--- config.mk ---
export PLATFORM = ihp-sg13g2
export DESIGN_NAME = pep_ks_cmd_issuer
export DESIGN_NICKNAME = d
export VERILOG_FILES = /design/src/rtl/pep_ks_common_param_pkg.sv /design/src/rtl/pep_ks_batch_fifo.sv /design/src/rtl/pep_ks_cmd_issuer.sv
export SDC_FILE = /design/constraint.sdc
export NUM_CORES = 1
export LEC_CHECK = 0
export ABC_CLOCK_PERIOD_IN_PS = 1600
export CAP_MARGIN = 40
export CORE_MARGIN = 24
export CORE_UTILIZATION = 61
export CTS_CLUSTER_SIZE = 4
export DETAILED_ROUTE_END_ITERATION = 10
export DONT_BUFFER_PORTS = 1
export PLACE_DENSITY_LB_ADDON = 0.2
export SLEW_MARGIN = 20
export SYNTH_ARGS = -nofsm -noshare
export SYNTH_HDL_FRONTEND = slang
export SYNTH_SLANG_ARGS = --single-unit
--- constraint.sdc ---
create_clock -name clk -period 1.6 [get_ports clk]
set_input_delay 0 -clock clk [delete_from_list [all_inputs] [get_ports clk]]
set_output_delay 0 -clock clk [all_outputs]
set_load 0.05 [all_outputs]
--- src/rtl/pep_ks_common_param_pkg.sv ---
// -----------------------------------------------------------------------------
// pep_ks_common_param_pkg
// Shared key-switch parameters and types:
//   - ks_cmd_t / KS_CMD_W : key-switch command layout (batch tag, pointers,
//     ks_loop column offset).
//   - KS_BLOCK_COL_NB     : number of column commands expanded from a batch.
//   - LBX                 : ks_loop stride between consecutive columns.
//   - issuer_state_e      : command issuer FSM states.
//   - ISSUER_ERR_*        : bit positions inside issuer_error.
// -----------------------------------------------------------------------------
package pep_ks_common_param_pkg;

  localparam int KS_BLOCK_COL_NB = 4;
  localparam int LBX             = 3;
  localparam int KS_LOOP_W       = 8;
  localparam int KS_PTR_W        = 6;
  localparam int KS_TAG_W        = 4;
  localparam int KS_COL_W        = (KS_BLOCK_COL_NB > 1) ? $clog2(KS_BLOCK_COL_NB) : 1;

  typedef struct packed {
    logic [KS_TAG_W-1:0]  tag;
    logic [KS_PTR_W-1:0]  rp;
    logic [KS_PTR_W-1:0]  wp;
    logic [KS_LOOP_W-1:0] ks_loop;
  } ks_cmd_t;

  localparam int KS_CMD_W = $bits(ks_cmd_t);

  typedef enum logic {
    ST_IDLE = 1'b0,
    ST_RUN  = 1'b1
  } issuer_state_e;

  localparam int ISSUER_ERR_W          = 2;
  localparam int ISSUER_ERR_CREDIT_OVF = 0;
  localparam int ISSUER_ERR_PUSH_FULL  = 1;

  // Column index to ks_loop offset.
  function automatic logic [KS_LOOP_W-1:0] col_ks_loop(input logic [KS_COL_W-1:0] col);
    return KS_LOOP_W'(col) * KS_LOOP_W'(LBX);
  endfunction

endpackage

--- src/rtl/pep_ks_batch_fifo.sv ---
// -----------------------------------------------------------------------------
// pep_ks_batch_fifo
// Small circular FIFO holding batch commands. The head entry is read straight
// from storage flops, so no input reaches the output combinationally.
//   clk, a_rst      : clock, asynchronous active-high reset
//   flush           : empties the FIFO; a push in the same cycle is kept
//   push, push_data : write request (ignored when full)
//   pop             : discard head entry (ignored when empty)
//   head            : current head entry (valid when !empty)
//   empty, full     : occupancy flags
// -----------------------------------------------------------------------------
module pep_ks_batch_fifo #(
  parameter int DEPTH = 4,
  parameter int W     = 8
) (
  input  logic         clk,
  input  logic         a_rst,
  input  logic         flush,
  input  logic         push,
  input  logic [W-1:0] push_data,
  input  logic         pop,
  output logic [W-1:0] head,
  output logic         empty,
  output logic         full
);

  localparam int PTR_W = (DEPTH > 1) ? $clog2(DEPTH) : 1;
  localparam int CNT_W = $clog2(DEPTH + 1);

  logic [W-1:0]     mem [DEPTH];
  logic [PTR_W-1:0] rd_ptr;
  logic [PTR_W-1:0] wr_ptr;
  logic [PTR_W-1:0] wr_addr;
  logic [CNT_W-1:0] cnt;
  logic             do_push;
  logic             do_pop;

  function automatic logic [PTR_W-1:0] ptr_inc(input logic [PTR_W-1:0] p);
    return (p == PTR_W'(DEPTH - 1)) ? '0 : p + 1'b1;
  endfunction

  assign empty   = (cnt == '0);
  assign full    = (cnt == CNT_W'(DEPTH));
  assign do_push = push && !full;
  assign do_pop  = pop && !empty;
  // A flush restarts the ring at slot 0, so a simultaneous push lands there.
  assign wr_addr = flush ? '0 : wr_ptr;
  assign head    = mem[rd_ptr];

  // NOTE: storage has no reset; the occupancy counter alone decides validity,
  // and leaving the array unreset keeps it mappable to plain flops/LUT-RAM.
  always_ff @(posedge clk) begin
    if (do_push) mem[wr_addr] <= push_data;
  end

  // NOTE: clocked state uses non-blocking assignments so every register
  // samples pre-edge values regardless of statement order.
  always_ff @(posedge clk or posedge a_rst) begin
    if (a_rst) begin
      rd_ptr <= '0;
      wr_ptr <= '0;
      cnt    <= '0;
    end else if (flush) begin
      rd_ptr <= '0;
      wr_ptr <= do_push ? ptr_inc('0) : '0;
      cnt    <= do_push ? CNT_W'(1) : '0;
    end else begin
      if (do_push) wr_ptr <= ptr_inc(wr_ptr);
      if (do_pop)  rd_ptr <= ptr_inc(rd_ptr);
      case ({do_push, do_pop})
        2'b10:   cnt <= cnt + 1'b1;
        2'b01:   cnt <= cnt - 1'b1;
        default: ;
      endcase
    end
  end

endmodule

--- src/rtl/pep_ks_cmd_issuer.sv ---
// -----------------------------------------------------------------------------
// pep_ks_cmd_issuer
// Expands buffered batch commands into KS_BLOCK_COL_NB column commands, one per
// unit of enquiry credit. Each column copies the batch fields and sets
// ks_loop = col*LBX.
//
// Ports:
//   clk                : clock
//   a_rst              : asynchronous active-high reset; release is expected
//                        to be synchronous to clk (upstream synchronizer)
//   reset_cache        : synchronous flush of FIFO, credit and column state
//   batch_in_cmd       : batch command (its ks_loop field is ignored)
//   batch_in_vld/_rdy  : batch valid/ready handshake
//   ks_seq_cmd_enquiry : one-cycle request for one column command
//   seq_ks_cmd         : registered column command, held between pulses
//   seq_ks_cmd_avail   : one-cycle pulse qualifying seq_ks_cmd
//   issuer_error       : sticky errors {push while full, credit overflow}
//
// Build option:
//   PEP_KS_CMD_ISSUER_ERROR_EN : compiles in error tracking; when undefined
//   issuer_error is tied to 0 (credit saturation/drop behaviour unchanged).
// -----------------------------------------------------------------------------
module pep_ks_cmd_issuer
  import pep_ks_common_param_pkg::*;
#(
  parameter int BATCH_FIFO_DEPTH = 4,
  parameter int ENQ_CNT_W        = 4
) (
  input  logic                    clk,
  input  logic                    a_rst,
  input  logic                    reset_cache,
  input  logic [KS_CMD_W-1:0]     batch_in_cmd,
  input  logic                    batch_in_vld,
  output logic                    batch_in_rdy,
  input  logic                    ks_seq_cmd_enquiry,
  output logic [KS_CMD_W-1:0]     seq_ks_cmd,
  output logic                    seq_ks_cmd_avail,
  output logic [ISSUER_ERR_W-1:0] issuer_error
);

  localparam logic [ENQ_CNT_W-1:0] ENQ_CNT_MAX = '1;

  issuer_state_e         state;
  logic [KS_COL_W-1:0]   col;
  ks_cmd_t               batch_r;
  ks_cmd_t               fifo_head;
  ks_cmd_t               issue_cmd;
  logic [ENQ_CNT_W-1:0]  enq_cnt;
  logic                  rdy_en;
  logic                  fifo_empty;
  logic                  fifo_full;
  logic                  fifo_push;
  logic                  issue;
  logic                  last_col;
  logic                  load;
  logic                  enq_take;

  // ---------------------------------------------------------------------------
  // Batch FIFO
  // ---------------------------------------------------------------------------
  // rdy_en keeps batch_in_rdy low through reset and for the first cycle after
  // release.
  always_ff @(posedge clk or posedge a_rst) begin
    if (a_rst) rdy_en <= 1'b0;
    else       rdy_en <= 1'b1;
  end

  assign batch_in_rdy = rdy_en && !fifo_full;
  assign fifo_push    = batch_in_vld && batch_in_rdy;

  pep_ks_batch_fifo #(
    .DEPTH (BATCH_FIFO_DEPTH),
    .W     (KS_CMD_W)
  ) u_fifo (
    .clk       (clk),
    .a_rst     (a_rst),
    .flush     (reset_cache),
    .push      (fifo_push),
    .push_data (batch_in_cmd),
    .pop       (load),
    .head      (fifo_head),
    .empty     (fifo_empty),
    .full      (fifo_full)
  );

  // ---------------------------------------------------------------------------
  // Issue / load decisions
  // ---------------------------------------------------------------------------
  // Credit is read from the registered counter, so an enquiry only becomes
  // usable on the following cycle.
  assign issue    = (state == ST_RUN) && (enq_cnt != '0) && !reset_cache;
  assign last_col = (col == KS_COL_W'(KS_BLOCK_COL_NB - 1));
  // Load from IDLE, or chain straight into the next batch on the last column
  // so back-to-back batches issue with no bubble.
  assign load     = !reset_cache && !fifo_empty &&
                    ((state == ST_IDLE) || (issue && last_col));
  assign enq_take = ks_seq_cmd_enquiry && !reset_cache;

  // NOTE: every always_comb output gets a full default first so no path can
  // leave it unassigned and infer a latch.
  always_comb begin
    issue_cmd         = batch_r;
    issue_cmd.ks_loop = col_ks_loop(col);
  end

  // ---------------------------------------------------------------------------
  // FSM with registered command outputs
  // ---------------------------------------------------------------------------
  always_ff @(posedge clk or posedge a_rst) begin
    if (a_rst) begin
      state            <= ST_IDLE;
      col              <= '0;
      batch_r          <= '0;
      seq_ks_cmd       <= '0;
      seq_ks_cmd_avail <= 1'b0;
    end else begin
      seq_ks_cmd_avail <= issue;
      if (issue) seq_ks_cmd <= issue_cmd;

      if (reset_cache) begin
        state <= ST_IDLE;
        col   <= '0;
      end else begin
        if (load) batch_r <= fifo_head;
        case (state)
          ST_IDLE: begin
            if (load) begin
              state <= ST_RUN;
              col   <= '0;
            end
          end
          ST_RUN: begin
            if (issue) begin
              if (last_col) begin
                col   <= '0;
                state <= load ? ST_RUN : ST_IDLE;
              end else begin
                col <= col + 1'b1;
              end
            end
          end
          default: state <= ST_IDLE;
        endcase
      end
    end
  end

  // ---------------------------------------------------------------------------
  // Enquiry credit counter (saturating; enquiries at saturation are dropped)
  // ---------------------------------------------------------------------------
  always_ff @(posedge clk or posedge a_rst) begin
    if (a_rst) begin
      enq_cnt <= '0;
    end else if (reset_cache) begin
      enq_cnt <= '0;
    end else if (enq_take && !issue) begin
      if (enq_cnt != ENQ_CNT_MAX) enq_cnt <= enq_cnt + 1'b1;
    end else if (!enq_take && issue) begin
      enq_cnt <= enq_cnt - 1'b1;
    end
  end

  // ---------------------------------------------------------------------------
  // Sticky error tracking
  // ---------------------------------------------------------------------------
`ifdef PEP_KS_CMD_ISSUER_ERROR_EN
  logic [ISSUER_ERR_W-1:0] err_r;
  logic                    blocked_q;
  logic [KS_CMD_W-1:0]     blocked_cmd_q;
  logic                    blocked_now;
  logic                    credit_drop;

  assign blocked_now = batch_in_vld && !batch_in_rdy;
  assign credit_drop = enq_take && !issue && (enq_cnt == ENQ_CNT_MAX);

  // A producer holding vld against rdy=0 is legal; changing the command while
  // still blocked means the previous one was lost upstream.
  always_ff @(posedge clk or posedge a_rst) begin
    if (a_rst) begin
      err_r         <= '0;
      blocked_q     <= 1'b0;
      blocked_cmd_q <= '0;
    end else begin
      blocked_q     <= blocked_now;
      blocked_cmd_q <= batch_in_cmd;
      if (credit_drop) err_r[ISSUER_ERR_CREDIT_OVF] <= 1'b1;
      if (blocked_now && blocked_q && (batch_in_cmd != blocked_cmd_q))
        err_r[ISSUER_ERR_PUSH_FULL] <= 1'b1;
    end
  end

  assign issuer_error = err_r;
`else
  assign issuer_error = '0;
`endif

endmodule

--- ihp-sg13g2_excerpts/config.mk ---
# Excerpt of ihp-sg13g2/config.mk
# The design's config.mk overrides what is set with ?=.
export DONT_USE_CELLS += \
sg13g2_lgcp_1 \
sg13g2_sighold \
sg13g2_slgcp_1 \
sg13g2_dfrbp_2
export IO_PLACER_V ?= Metal2
export IO_PLACER_H ?= Metal3
export CORE_MARGIN ?= 17.5
export PLACE_DENSITY ?= 0.65
export MIN_ROUTING_LAYER    ?= Metal2
export MAX_ROUTING_LAYER    ?= Metal5
--- ihp-sg13g2_excerpts/tech.lef ---
# Excerpt of ihp-sg13g2/lef/sg13g2_tech.lef
LAYER Metal1
  TYPE ROUTING ;
  DIRECTION HORIZONTAL ;
  PITCH 0.42 ;
  WIDTH 0.16 ;
END Metal1
LAYER Metal2
  TYPE ROUTING ;
  DIRECTION VERTICAL ;
  PITCH 0.48 ;
  WIDTH 0.20 ;
END Metal2
LAYER Metal3
  TYPE ROUTING ;
  DIRECTION HORIZONTAL ;
  PITCH 0.42 ;
  WIDTH 0.20 ;
END Metal3
LAYER Metal4
  TYPE ROUTING ;
  DIRECTION VERTICAL ;
  PITCH 0.48 ;
  WIDTH 0.20 ;
END Metal4
LAYER Metal5
  TYPE ROUTING ;
  DIRECTION HORIZONTAL ;
  PITCH 0.42 ;
  WIDTH 0.20 ;
END Metal5
# Excerpt of ihp-sg13g2/lef/sg13g2_stdcell.lef
SITE CoreSite
  CLASS CORE ;
  SIZE 0.48 BY 3.78 ;
END CoreSite
--- ihp-sg13g2_excerpts/setRC.tcl ---
# Excerpt of ihp-sg13g2/setRC.tcl
# kohm/um and pF/um, for estimates until the routed wires are extracted.
set_layer_rc -layer Metal2 -resistance 2.53519E-03 -capacitance 1.69121E-04
set_layer_rc -layer Metal3 -resistance 1.54329E-03 -capacitance 1.82832E-04
set_layer_rc -layer Metal4 -resistance 6.31424E-04 -capacitance 1.66454E-04
set_layer_rc -layer Metal5 -resistance 6.84051E-04 -capacitance 8.57431E-05
set_wire_rc -signal -resistance 2.07259E-03 -capacitance 1.73072E-04
set_wire_rc -clock -resistance 2.48603E-03 -capacitance 1.44812E-04
--- ihp-sg13g2_excerpts/cells.lib ---
/* An excerpt, not the whole library; the values are those that the flow read. Cells: for some kinds
   of gate, the type with the most instances after synthesis (run 1). It also covers part of the
   worst setup path after layout (run 1). Some of that path's arcs have their delay table, with only
   the index points near the path's slews and loads. Where several tables fit an arc's edges, the
   slowest sets its delay; tables that set no delay on this path are left out. Further tables are
   examples, with their first few index points only. Other cells, attributes and tables are omitted.
   */
/* ihp-sg13g2/lib/sg13g2_stdcell_typ_1p20V_25C.lib */
library (sg13g2_stdcell_typ_1p20V_25C) {
  delay_model : table_lookup;
  capacitive_load_unit (1,pf);
  leakage_power_unit : "1pW";
  time_unit : "1ns";
  voltage_unit : "1V";
  nom_temperature : 25;
  nom_voltage : 1.2;
  operating_conditions (sg13g2_stdcell_typ_1p20V_25C) {
    process : 1;
    temperature : 25;
    voltage : 1.2;
  }
  power_lut_template (POWER_7x7ds1) {
    variable_1 : input_transition_time;
    variable_2 : total_output_net_capacitance;
  }
  lu_table_template (TIMING_DELAY_7x7ds1) {
    variable_1 : input_net_transition;
    variable_2 : total_output_net_capacitance;
  }
  power_lut_template (passive_POWER_7x1ds1) {
    variable_1 : input_transition_time;
  }
  cell (sg13g2_a21oi_1) {
    area : 9.072;
    cell_leakage_power : 114.477;
    pin (Y) {
      direction : "output";
      function : "!((A1*A2)+B1)";
    }
    pin (A1) {
      direction : "input";
      capacitance : 0.00301392;
    }
    pin (A2) {
      direction : "input";
      capacitance : 0.00304949;
    }
    pin (B1) {
      direction : "input";
      capacitance : 0.00287829;
    }
  }
  cell (sg13g2_buf_1) {
    area : 7.2576;
    cell_leakage_power : 110.317;
    pin (X) {
      direction : "output";
      function : "A";
    }
    pin (A) {
      direction : "input";
      capacitance : 0.00226339;
    }
  }
  cell (sg13g2_dfrbpq_1) {
    area : 48.9888;
    cell_leakage_power : 510.516;
    pin (Q) {
      direction : "output";
      function : "IQ";
      timing () {
        related_pin : "CLK";
        timing_sense : non_unate;
        timing_type : rising_edge;
        cell_fall (TIMING_DELAY_7x7ds1) {
          index_1 ("0.0186, 0.0966");
          index_2 ("0.001, 0.0234, 0.039");
          values ( \
            "0.154285, 0.209118, 0.243731", \
            "0.191894, 0.246853, 0.281603" \
          );
        }
      }
    }
    pin (CLK) {
      direction : "input";
      capacitance : 0.00276968;
      internal_power () {
        rise_power (passive_POWER_7x1ds1) {
          index_1 ("0.0186, 0.0966");
          values ( \
            "0.0110468, 0.0106605" \
          );
        }
      }
    }
    pin (D) {
      direction : "input";
      capacitance : 0.00141962;
    }
    pin (RESET_B) {
      direction : "input";
      capacitance : 0.00508666;
    }
    ff (IQ,IQN) {
      clear : "RESET_B'";
      clocked_on : "CLK";
      next_state : "D";
    }
  }
  cell (sg13g2_mux2_1) {
    area : 18.144;
    cell_leakage_power : 246.339;
    pin (X) {
      direction : "output";
      function : "(!S*A0)+(S*A1)";
      internal_power () {
        related_pin : "S";
        rise_power (POWER_7x7ds1) {
          index_1 ("0.0186, 0.0966, 0.174");
          index_2 ("0.001, 0.0234, 0.039");
          values ( \
            "0.00907677, 0.00945737, 0.00948487", \
            "0.00898543, 0.00934673, 0.00940513", \
            "0.00895423, 0.00924473, 0.00930633" \
          );
        }
      }
    }
    pin (A0) {
      direction : "input";
      capacitance : 0.00278055;
    }
    pin (A1) {
      direction : "input";
      capacitance : 0.00288461;
    }
    pin (S) {
      direction : "input";
      capacitance : 0.00505031;
    }
  }
  cell (sg13g2_nor2_1) {
    area : 7.2576;
    cell_leakage_power : 82.9235;
    pin (Y) {
      direction : "output";
      function : "!(A+B)";
    }
    pin (A) {
      direction : "input";
      capacitance : 0.00304068;
    }
    pin (B) {
      direction : "input";
      capacitance : 0.00291906;
    }
  }
  cell (sg13g2_nor4_2) {
    area : 21.7728;
    pin (Y) {
      direction : "output";
      function : "!(A+B+C+D)";
      timing () {
        related_pin : "B";
        timing_sense : negative_unate;
        timing_type : combinational;
        cell_rise (TIMING_DELAY_7x7ds1) {
          index_1 ("0.0186, 0.0966, 0.174");
          index_2 ("0.001, 0.0468");
          values ( \
            "0.106402, 0.381209", \
            "0.131772, 0.407908", \
            "0.148284, 0.429142" \
          );
        }
      }
    }
    pin (A) {
      direction : "input";
      capacitance : 0.00575888;
    }
    pin (B) {
      direction : "input";
      capacitance : 0.00571716;
    }
    pin (C) {
      direction : "input";
      capacitance : 0.00567206;
    }
    pin (D) {
      direction : "input";
      capacitance : 0.00553397;
    }
  }
  cell (sg13g2_o21ai_1) {
    area : 9.072;
    pin (Y) {
      direction : "output";
      function : "!((A1+A2)*B1)";
      timing () {
        related_pin : "A2";
        timing_sense : negative_unate;
        timing_type : combinational;
        cell_fall (TIMING_DELAY_7x7ds1) {
          index_1 ("0.0186, 0.0966, 0.174");
          index_2 ("0.001, 0.0234");
          values ( \
            "0.0393224, 0.133673", \
            "0.0625656, 0.168741", \
            "0.0752713, 0.197652" \
          );
        }
      }
    }
    pin (A1) {
      direction : "input";
      capacitance : 0.00337155;
    }
    pin (A2) {
      direction : "input";
      capacitance : 0.0033406;
    }
    pin (B1) {
      direction : "input";
      capacitance : 0.00320963;
    }
  }
  cell (sg13g2_or2_1) {
    area : 9.072;
    pin (X) {
      direction : "output";
      function : "(A+B)";
      timing () {
        related_pin : "A";
        timing_sense : positive_unate;
        timing_type : combinational;
        cell_rise (TIMING_DELAY_7x7ds1) {
          index_1 ("0.174, 0.3294, 0.6408");
          index_2 ("0.001, 0.0234, 0.039");
          values ( \
            "0.117497, 0.184864, 0.228309", \
            "0.152188, 0.221451, 0.264793", \
            "0.198737, 0.275622, 0.318411" \
          );
        }
      }
    }
    pin (A) {
      direction : "input";
      capacitance : 0.00246875;
    }
    pin (B) {
      direction : "input";
      capacitance : 0.00229712;
    }
  }
  cell (sg13g2_xor2_1) {
    area : 14.5152;
    pin (X) {
      direction : "output";
      function : "(A^B)";
      timing () {
        related_pin : "B";
        timing_sense : positive_unate;
        timing_type : combinational;
        when : "!A";
        cell_fall (TIMING_DELAY_7x7ds1) {
          index_1 ("0.0966, 0.174, 0.3294");
          index_2 ("0.001, 0.0234");
          values ( \
            "0.112178, 0.174534", \
            "0.133433, 0.197358", \
            "0.163567, 0.230612" \
          );
        }
      }
    }
    pin (A) {
      direction : "input";
      capacitance : 0.00574527;
    }
    pin (B) {
      direction : "input";
      capacitance : 0.00513561;
    }
  }
}
Cells and area after synthesis (run 1), for the excerpt's cell types
{ "synth_cell_usage": {"columns": ["cell", "n", "total_area_um2"], "rows": [
  ["dfrbpq_1", 116, 5682.7],
  ["mux2_1", 100, 1814.4],
  ["nor2_1", 15, 108.9],
  ["a21oi_1", 11, 99.8],
  ["buf_1", 11, 79.8],
  ["o21ai_1", 7, 63.5],
  ["xor2_1", 6, 87.1],
  ["or2_1", 3, 27.2],
  ["nor4_2", 1, 21.8],
  ["types not in the excerpt (28)", 92, 1455.0],
  ["all cells", 362, 9440.2]
]} }

Worst setup path after layout (run 1), arc by arc
Extracted parasitics: loads include the wires, and delays are computed at the effective capacitance, not at the whole load.
{ "layout_launch": {"kind": "register to register", "launch_clock_arrival_ns": 0.4226} }
{ "layout_arcs": {"columns": ["cell", "pins", "edge_in_out", "wire_delay_in_ns", "input_transition_ns", "load_pF", "arc_delay_ns", "t_out_ns"], "rows": [
  ["dfrbpq_1", "CLK to Q", "rise to fall", 0.0000, 0.0365, 0.0375, 0.2488, 0.6715],
  ["nor4_2", "B to Y", "fall to rise", 0.0005, 0.1201, 0.0271, 0.2946, 0.9665],
  ["or2_1", "A to X", "rise to rise", 0.0004, 0.2786, 0.0046, 0.1519, 1.1188],
  ["o21ai_1", "A2 to Y", "rise to fall", 0.0000, 0.0373, 0.0146, 0.1040, 1.2228],
  ["xor2_1", "B to X", "fall to fall", 0.0001, 0.1042, 0.0036, 0.1214, 1.3443],
  ["nor2_1", "B to Y", "fall to rise", 0.0000, 0.0686, 0.0024, 0.0589, 1.4032],
  ["dlygate4sd3_1", "A to X", "rise to rise", 0.0000, 0.0493, 0.0022, 0.3652, 1.7684]
]} }
{ "layout_path_end": {"arrival_ns": 1.7684, "required_time_ns": 1.9085, "setup_slack_ns": 0.1400} }

==> results of run 1 <==
[per-layer routing]
layer | wire [um] | track usage (%) | vias up
Metal1 | - | - | 1614
Metal2 | 7740 | 17.5 | 1396
Metal3 | 6380 | 10.8 | 54
Metal4 | 307 | 0.154 | 2
Metal5 | 2 | 0 | -
[power by group through the flow]
stage | sequential (mW) | combinational (mW) | clock, mW
floorplan | 5.55 | 0.920 | 0
global placement | 5.69 | 0.943 | 0
detailed placement | 5.71 | 0.973 | 0
CTS | 5.68 | 1.03 | 2.40
global route | 5.73 | 1.13 | 2.57
finish | 5.65 | 1.03 | 2.39
[registers in the layout, summed over array words and instances, names as in the netlist]
register,cells
col,2
seq_ks_cmd_avail,1
seq_ks_cmd,20
u_fifo.rd_ptr,2
rdy_en,1
u_fifo.mem,64
state,1
u_fifo.cnt,3
u_fifo.wr_ptr,2
batch_r,16
enq_cnt,4
[cell families (layout without fill, tap and decap cells)]
| kind of cell | Yosys count | after routing |
|---|---|---|
| XOR/XNOR | 7 | 7 |
| AO/OA/AOI/OAI | 26 | 26 |
| AND/OR/NAND/NOR | 56 | 56 |
| multiplexers | 116 | 116 |
| buffers and inverters | 39 | 120 |
| flip-flops | 116 | 116 |
| other | 2 | 71 |
[synth_stat cells, types with 2 or more instances]
cell type / number / area (sq um)
o21ai_1: 7 / 63.5
buf_1: 11 / 79.8
nor3_1: 2 / 18.1
inv_1: 7 / 38.1
nand2_1: 6 / 43.5
or2_1: 3 / 27.2
buf_4: 7 / 102
and2_1: 3 / 27.2
buf_2: 10 / 90.7
a21oi_1: 11 / 99.8
nand3b_1: 2 / 25.4
nor2b_1: 5 / 45.4
nor2_1: 15 / 109
nor2_2: 2 / 21.8
nor3_2: 2 / 32.7
nand3_1: 6 / 54.4
dfrbpq_1: 116 / 5680
nand2b_1: 3 / 27.2
a22oi_1: 3 / 32.5
xor2_1: 6 / 87.1
buf_8: 3 / 70.8
mux4_1: 16 / 610
mux2_1: 100 / 1810
a21o_1: 3 / 38.1
[cell type report]
class | instances | area (sq um)
timing repair buffer | 52 | 577
sequential | 116 | 5680
clock buffer | 49 | 856
tie | 71 | 515
multi-input combinational | 205 | 3320
inverter | 7 | 38.1
fill | 579 | 3990
clock inverter | 12 | 65.3
[worst max-delay path, delay by kind of cell (launching register included)]
| family | cells | cell delay [ns] |
|---|---|---|
| flip-flops | 1 | 0.25 |
| AND/OR/NAND/NOR | 3 | 0.50 |
| buffers and inverters | 1 | 0.37 |
| AO/OA/AOI/OAI | 1 | 0.10 |
| XOR/XNOR | 1 | 0.12 |
[through the flow]
stage | worst slack [ns] | util, % | std cells | area, sq um | hold slack [ns]
after floorplan | 0.450 | - | 431 | 9940 | 0.131
after global placement | 0.356 | 65.0 | 428 | 9770 | 0.0644
after detailed placement | 0.302 | 65.0 | 428 | 9770 | 0.0638
after CTS | 0.143 | 73.4 | 510 | 11000 | 0.120
after global routing | 0.0420 | 73.5 | 512 | 11100 | 0.114
final | 0.140 | 73.5 | 512 | 11100 | 0.120
[worst paths after layout]
kind                                               endpoint                        start  cells after the start  slack, ns
worst min-delay path            u_fifo.mem[2][15]$_DFFE_PP_                  reset_cache                      4       0.12
worst min register to register  u_fifo.mem[2][13]$_DFFE_PP_  u_fifo.mem[2][13]$_DFFE_PP_                      1       0.32
min in group asynchronous           batch_r[15]$_DFFE_PP0P_                        a_rst                      2       0.29
max in group asynchronous        seq_ks_cmd[10]$_DFFE_PP0P_                        a_rst                      4       0.83
worst max register to register       enq_cnt[0]$_DFFE_PP0P_       enq_cnt[0]$_DFFE_PP0P_                      6       0.14
worst max-delay path                 enq_cnt[0]$_DFFE_PP0P_       enq_cnt[0]$_DFFE_PP0P_                      6       0.14
[what timing repair did]
action	CTS	global route
resized for setup	0	0
hold buffers	21	0
setup buffers	0	0
endpoints found under the setup margin	0	0
hold endpoints to repair	100	0
==> results.txt, run 1 <==
Sw Pwr: 1.91 mW
Routed vias/inst: 5.99
Tcrit/Tclk final: 91.2%
Routability congestion estimate: 0.470
Crit-path slowest cell: dlygate4sd3_1
ANT cells: 0
Ratio of cells with drive above 1 in the final layout: 12.1%
Drt wl/cell: 28.2 um
Worst Path Max Fanout: 8
Initial antenna violation count: 0
Commonest non-fill, non-tap cell in the layout: dfrbpq_1
Tmin final: 1.46 ns
Max clock buf depth: 3
RSZ-0062 raised after global routing: no
CP Capture Type: register
DRT Pass-1 Iters: 5
Final setup violation count: 0
Failing checks: max-fanout violations
FF+latch count, synth: 116
Slew HR: 87.1%
Clock sinks: 116
DRC Markers: 0
Pins over their fanout limit: 1
Post-synthesis xor/xnor area fraction: 1.08%
Setup total negative slack: 0 ns
Crit path DAT: 1.77 ns
Most frequent cells in the layout: dfrbpq_1 (116), mux2_1 (100), tiehi (65)
Final hold violation count: 0
Kind of critical path: register to register
Post-synthesis mux area share: 25.7%
Initial Util: 62.8%
Post-Synthesis Cell Area: 9440 sq um
Die area: 29700 sq um
Max_cap viols: 0
FP Rows: 32
Die height: 172 um
Status: complete, but fails checks
Routed wire length: 14400 um
Clock Power Share: 26.3%
Sequential cell area fraction in the yosys report: 60.2%
Antenna Nets Post-Route: 0
Largest net degree at the start of global routing: 17
Die width: 172 um
Peak supply drop: 14700 uV
Cell internal pwr: 7.16 mW
CTS tree: built
Vias: 3066
DRT iter0 DRCs: 201
Final max-slew violation count: 0
H-tree depth: 5
Seq pwr share: 62.3%
Ports: 57
Clock skew: 0.00810 ns
First-pass GRT wire length: 23000 um
Tot Pwr: 9.07 mW
Startpoint types: register
Inserted Clock Buffers: 49
Crit-path max cell delay: 0.37 ns
Post-synthesis simple-gate area fraction: 5.59%
Synth warnings: 1
Post-DP HPWL: 9900 um
Tap Count: 0
Core ar.: 15000 sq um
Largest family of logic cells by synthesized area: multiplexers
Distinct cell type count of the synthesized netlist: 37
Combinational share of power: 11.4%
Root Buffer: buf_4
Highest clock rate: 685 MHz
Mapped Cells: 362
GR Util All Layers: 6.90%
Nets@finish: 531
Critical path required time: 1.91 ns
Input/output buffers: 0
Worst-Margin Slew: 0.324 ns
Post-synth top flop: dfrbpq_1
Mean Syn Cell Area: 26.1 sq um
Leak: 336 nW
Worst hold path type: primary input to register
Total gr overflow: 0
Pwr Density: 821 nW/um^2
Area Overhead vs Synth: 17.1%
Worst path cell trace: nor4_2 -> or2_1 -> o21ai_1 -> xor2_1 -> nor2_1 -> dlygate4sd3_1
Worst-Skew Late Latency: 0.43 ns
Switching power share of the total: 21.1%
Vias in the first global route: 3330
CTS clk-pin slew, worst paths: 0.04 ns
Compound-Gate Fraction of Synth Area: 2.79%
No activity file was read; power rests on OpenSTA's default activity.
==> run 2, diff against run 1 <==
--- a/config.mk
+++ b/config.mk
@@ -5,9 +5,10 @@
 export SDC_FILE = /design/constraint.sdc
 export NUM_CORES = 1
 export LEC_CHECK = 0
+export ABC_AREA = 1
 export ABC_CLOCK_PERIOD_IN_PS = 1600
 export CAP_MARGIN = 40
-export CORE_MARGIN = 24
+export CORE_MARGIN = 25
 export CORE_UTILIZATION = 61
 export CTS_CLUSTER_SIZE = 4
 export DETAILED_ROUTE_END_ITERATION = 10
==> results.txt, run 2 <==
Crit path DAT: 1.65 ns
Final setup violation count: 0
Leak: 303 nW
Worst hold endpoint: u_fifo.mem[0][14]$_DFFE_PP_
Max clock buf depth: 3
Top post-synthesis cells by area: dfrbpq_1 (59%), o21ai_1 (15%), nand2_1 (9.0%)
CTS clk-pin slew, worst paths: 0.04 ns
FF+latch count, synth: 116
Final max-slew violation count: 0
Most common library cells after synthesis: o21ai_1 (156), nand2_1 (120), dfrbpq_1 (116)
Vias in the first global route: 4399
Pwr Density: 908 nW/um^2
Core ar.: 15200 sq um
DRC Markers: 0
Post-DP HPWL: 11500 um
Mapped Cells: 600
Largest net degree at the start of global routing: 17
Highest clock rate: 744 MHz
Most frequent cells in the layout: o21ai_1 (156), nand2_1 (120), dfrbpq_1 (116)
Top-count cell post-synth: o21ai_1
Reg2Reg Depth: 8
Post-Synthesis Cell Area: 9660 sq um
Kind of critical path: register to register
Pins over their fanout limit: 1
Cells after DPL: 690
Die width: 176 um
H-tree depth: 5
Routed wire length: 16700 um
Nets@finish: 792
Metal2 wire length: 8960 um
Initial Util: 63.7%
Reg2reg setup slack: 0.26 ns
Worst Path Max Fanout: 8
Input/output buffers: 0
First-pass GRT wire length: 27300 um
Failing checks: max-fanout violations
DRT Pass-1 Iters: 4
Drt wl/cell: 21.6 um
Tap Count: 0
Antenna Nets Post-Route: 0
Peak supply drop: 32000 uV
Hold Path Stages: 3
Setup total negative slack: 0 ns
Initial antenna violation count: 0
Startpoint types: register
CP Capture Type: register
FP Rows: 32
Top reg by flops: u_fifo.mem
Largest register FFs: 64
Die area: 30900 sq um
Area leader, netlist: dfrbpq_1
Post-synth top flop: dfrbpq_1
Final hold violation count: 0
Metal4 Routed Length: 533 um
Routed vias/inst: 5.51
Worst-Skew Late Latency: 0.43 ns
Ports: 57
Ratio of cells with drive above 1 in the final layout: 9.18%
Critical path required time: 1.90 ns
Root Buffer: buf_4
Yosys top cell area share: 58.9%
Post-CTS Resized: 0
Worst r2r src: state$_DFF_PP0_
Fillcell total: 639
Routability congestion estimate: 0.496
Worst hold path type: primary input to register
Distinct cell type count of the synthesized netlist: 27
Inserted Clock Buffers: 49
Area occupied by multi-input gates: 3140 sq um
ANT cells: 0
GR Util All Layers: 7.57%
Worst-Margin Slew: 0.265 ns
Commonest non-fill, non-tap cell in the layout: o21ai_1
RSZ-0062 raised after global routing: no
Die height: 176 um
Slew HR: 89.4%
Reg-to-Reg End: batch_r[8]$_DFFE_PP0P_
Layout Cells excl Fill: 773
Synth warnings: 1
Vias: 4259
Sequential cell area fraction in the yosys report: 58.9%
CTS tree: built
Max_cap viols: 0
Largest registers: u_fifo.mem x64, seq_ks_cmd x20, batch_r x16
Tmin final: 1.34 ns
Status: complete, but fails checks
Clock skew: 0.0122 ns
Tcrit/Tclk final: 84.0%
Mean Syn Cell Area: 16.1 sq um
Total gr overflow: 0
DRT iter0 DRCs: 223
Metal3 routed WL: 7230 um
FF+latch area: 5680 sq um
Area Overhead vs Synth: 19.0%
Hold Startpoint: batch_in_cmd[14]
Clock sinks: 116
## run 2: changes by cell type after synthesis, moves of 4 or more
cell | previous run | this run
a21oi_1 | 11 | 26
nor2_1 | 15 | 23
nand2_2 | 1 | 6
inv_1 | 7 | 72
nor3_1 | 2 | 6
nand3_1 | 6 | 11
xor2_1 | 6 | 1
mux4_1 | 16 | 0
nor2b_1 | 5 | 1
o21ai_1 | 7 | 156
buf_1 | 11 | 19
nand2_1 | 6 | 120
mux2_1 | 100 | 0
## run 2: power by group
group | total (mW) | internal [mW] | switching [mW]
clock | 2.39 | 1.50 | 0.889
combinational | 1.81 | 0.664 | 1.14
sequential | 6.23 | 5.46 | 0.775
## run 2: cell type report
type                       count  area share (%)
clock buffer                  49            7.46
clock inverter                12           0.569
inverter                      76            3.70
multi-input combinational    367            27.3
sequential                   116            49.5
tie                           71            4.49
timing repair buffer          82            7.03
## run 2: metrics by stage
step                util (%)  power [mW]  hold slack (ns)  setup WS, ns  cell area (sq um)
finish                  75.8        10.4            0.129         0.255              11500
global route            75.8        11.0            0.114         0.122              11500
CTS                     75.7        10.4            0.110         0.255              11500
detailed placement      67.5        8.00           0.0706         0.299              10200
global placement        67.5        7.90           0.0706         0.355              10200
floorplan                  -        7.49            0.141         0.226              10200
## run 2: how the worst max path moves through the flow
| stage | startpoint | to | slack [ns] | cells after the start |
|---|---|---|---|---|
| 3_3_place_gp | state$_DFF_PP0_ | batch_r[10]$_DFFE_PP0P_ | 0.36 | 8 |
| 3_5_place_dp | state$_DFF_PP0_ | batch_r[8]$_DFFE_PP0P_ | 0.30 | 8 |
| 6_report | state$_DFF_PP0_ | batch_r[8]$_DFFE_PP0P_ | 0.26 | 8 |
| 5_1_grt | state$_DFF_PP0_ | batch_r[8]$_DFFE_PP0P_ | 0.12 | 8 |
| 2_1_floorplan | u_fifo.cnt[0]$_DFFE_PP0P_ | u_fifo.mem[0][14]$_DFFE_PP_ | 0.23 | 9 |
| 4_1_cts | state$_DFF_PP0_ | batch_r[8]$_DFFE_PP0P_ | 0.26 | 8 |
## run 2: repair_timing
| action | 4_1_cts | 5_1_grt |
|---|---|---|
| hold endpoints to repair | 95 | 0 |
| hold buffers | 20 | 0 |
| setup buffers | 0 | 0 |
## run 2: cells by family after synthesis
logic type,count (synthesis),share of synthesized area (%)
AO/OA/AOI/OAI,188,17.9
XOR/XNOR,3,0.451
buffers and inverters,115,8.53
flip-flops,116,58.9
other,2,0.150
AND/OR/NAND/NOR,176,14.1
## run 2: per-layer routing
metal / track usage, % / vias up / share of wire (%)
Metal1: - / 2298 / -
Metal2: 18.9 / 1850 / 54
Metal3: 12.1 / 111 / 43
Metal4: 0.0288 / 0 / 3.2
Metal5: 0 / - / 0
## run 2: worst max-delay path, cell delays in order, from the launching register on
cell and delay, ns:
dfrbpq_1 0.24, inv_4 0.04, nor2_2 0.09, nand3_1 0.21, a21oi_2 0.16, buf_2 0.15
buf_1 0.16, buf_1 0.12, o21ai_1 0.07
==> run 3, diff against run 2 <==
--- a/config.mk
+++ b/config.mk
@@ -5,11 +5,11 @@
 export SDC_FILE = /design/constraint.sdc
 export NUM_CORES = 1
 export LEC_CHECK = 0
-export ABC_AREA = 1
-export ABC_CLOCK_PERIOD_IN_PS = 1600
+export ABC_AREA = 0
+export ABC_CLOCK_PERIOD_IN_PS = 1100
 export CAP_MARGIN = 40
 export CORE_MARGIN = 25
-export CORE_UTILIZATION = 61
+export CORE_UTILIZATION = 55
 export CTS_CLUSTER_SIZE = 4
 export DETAILED_ROUTE_END_ITERATION = 10
 export DONT_BUFFER_PORTS = 1
==> constraint.sdc (replaced) <==
create_clock -name clk -period 1.1 [get_ports clk]
set_input_delay 0 -clock clk [delete_from_list [all_inputs] [get_ports clk]]
set_output_delay 0 -clock clk [all_outputs]
set_load 0.05 [all_outputs]
==> results.txt, run 3 (synthesis gave the netlist of run 1 again) <==
Leak: 415 nW
Buffers and inverters on the worst path: 1
First-pass GRT wire length: 23900 um
Worst-Margin Slew: 0.255 ns
Worst path cell trace: or4_1 -> a21o_1 -> buf_4 -> nor3_2 -> and3_1 -> nor4_2
Max_cap viols: 0
Vias: 3192
Input/output buffers: 0
Crit path DAT: 1.39 ns
Routed wire length: 15300 um
CTS clk-pin slew, worst paths: 0.04 ns
Clock sinks: 116
Worst-Skew Late Latency: 0.42 ns
Cell internal pwr: 10.5 mW
Startpoint types: register
Initial Util: 56.3%
Failing checks: max-fanout violations
Worst hold path type: primary input to register
Peak supply drop: 9410 uV
Area Overhead vs Synth: 23.5%
Drt wl/cell: 27.4 um
Vias in the first global route: 3493
Critical path required time: 1.40 ns
Status: complete, but fails checks
Kind of cell adding the most delay to the critical path: simple AND/OR/NAND/NOR gates
Crit-path max cell delay: 0.21 ns
Metal4 Routed Length: 214 um
Core ar.: 16800 sq um
ANT cells: 0
Switching power share of the total: 21.1%
Final hold violation count: 0
Worst Path Max Fanout: 8
Inserted Clock Buffers: 49
Root Buffer: buf_4
Clock Power Share: 25.8%
DRT iter0 DRCs: 136
Final setup violation count: 0
Nets@finish: 578
DRC Markers: 0
DRT Pass-1 Iters: 4
Clock skew: 0.00755 ns
Max clock buf depth: 3
Most frequent cells in the layout: dfrbpq_1 (111), mux2_1 (100), tiehi (65)
Ratio of cells with drive above 1 in the final layout: 18.4%
CP Capture Type: register
H-tree depth: 5
Die height: 181 um
Highest clock rate: 911 MHz
Combinational share of power: 13.6%
Die width: 181 um
GR Util All Layers: 6.33%
Die area: 32800 sq um
Metal2 wire length: 8350 um
FP Rows: 34
Top reg by flops: u_fifo.mem
Largest register FFs: 64
Total gr overflow: 0
Post-layout util: 69.5%
Seq pwr share: 60.5%
Sw Pwr: 2.82 mW
Setup WS pre-CTS: -0.0218 ns
Initial antenna violation count: 0
Metal3 routed WL: 6770 um
Tcrit/Tclk final: 99.8%
Kind of critical path: register to register
Commonest non-fill, non-tap cell in the layout: dfrbpq_1
RSZ-0062 raised after global routing: yes
CTS tree: built
Routability congestion estimate: 0.474
Tmin final: 1.10 ns
Largest net degree at the start of global routing: 17
Largest registers: u_fifo.mem x64, seq_ks_cmd x20, batch_r x16
Slew HR: 89.8%
Routed vias/inst: 5.71
Crit-path slowest cell: or4_1
Final max-slew violation count: 0
Antenna Nets Post-Route: 0
Tap Count: 0
Post-DP HPWL: 10800 um
Ports: 57
Pwr Density: 1150 nW/um^2
Pins over their fanout limit: 1
Final WS setup: 0.00172 ns
run 3: changes by cell type in the layout (fill, tap and decap cells not counted), sizes merged, moves of 5 or more:
cell,previous run,this run
nand2,126,7
a21oi,27,12
inv,88,19
mux2,0,100
nor2,28,17
o21ai,156,7
mux4,0,16
nand3,11,6
xor2,1,6
buf,111,127
run 3: timing repair:
action / in CTS / in global routing
setup buffers: 2 / 17
hold endpoints to repair: 118 / 12
resized for setup: 6 / 34
pin swaps: 2 / 14
setup endpoints to repair: 11 / 89
hold buffers: 20 / 1
run 3: layer usage:
metal	global-route usage [%]	up-vias	part of all wire (%)
Metal5	0	-	0
Metal4	0	0	1.4
Metal3	10.2	38	44
Metal2	15.7	1442	54
Metal1	-	1712	-
run 3: metrics by stage:
stage	instances	area [sq um]	hold WS [ns]	total power [mW]	setup TNS (ns)
floorplan	431	9940	0.131	9.41	-0.497
global placement	456	10000	0.0619	9.76	0
detailed placement	456	10000	0.0662	9.83	-0.0943
CTS	539	11300	0.0123	13.4	-0.0364
global route	559	11700	0.0314	13.9	-0.943
finish	559	11700	0.0447	13.4	0
run 3: power groups by stage:
stage	registers, mW	clock network [mW]	logic (mW)
2_1_floorplan	8.07	0	1.34
3_3_place_gp	8.14	0	1.63
3_5_place_dp	8.17	0	1.66
4_1_cts	8.12	3.49	1.75
5_1_grt	8.20	3.73	1.98
6_report	8.09	3.45	1.82
run 3: worst reg2reg max path: stages, from the launching register on:
cell      delay (ns)
dfrbpq_2        0.20
or4_1           0.21
a21o_1          0.14
buf_4           0.11
nor3_2          0.11
and3_1          0.16
nor4_2          0.04
run 3: area by class of cell:
cell class	instances	area, sq um
fillers	695	5120
tie cells	71	515
inverters	7	54.4
flip-flops and latches	116	5690
repair buffers	99	1120
multi-input cells	205	3350
clock inverters	12	65.3
clock buffers	49	856
run 3: worst paths after layout:
check	depth (start not counted)	startpoint	endpoint	slack, ns
setup / recovery	6	enq_cnt[0]$_DFFE_PP0P_	u_fifo.cnt[2]$_DFFE_PP0P_	0.002
hold / removal	6	ks_seq_cmd_enquiry	enq_cnt[2]$_DFFE_PP0P_	0.04
setup reg to reg	6	enq_cnt[0]$_DFFE_PP0P_	u_fifo.cnt[2]$_DFFE_PP0P_	0.002
hold reg to reg	1	u_fifo.mem[1][13]$_DFFE_PP_	u_fifo.mem[1][13]$_DFFE_PP_	0.32
max in group asynchronous	4	a_rst	seq_ks_cmd[9]$_DFFE_PP0P_	0.51
min in group asynchronous	2	a_rst	batch_r[22]$_DFFE_PP0P_	0.17
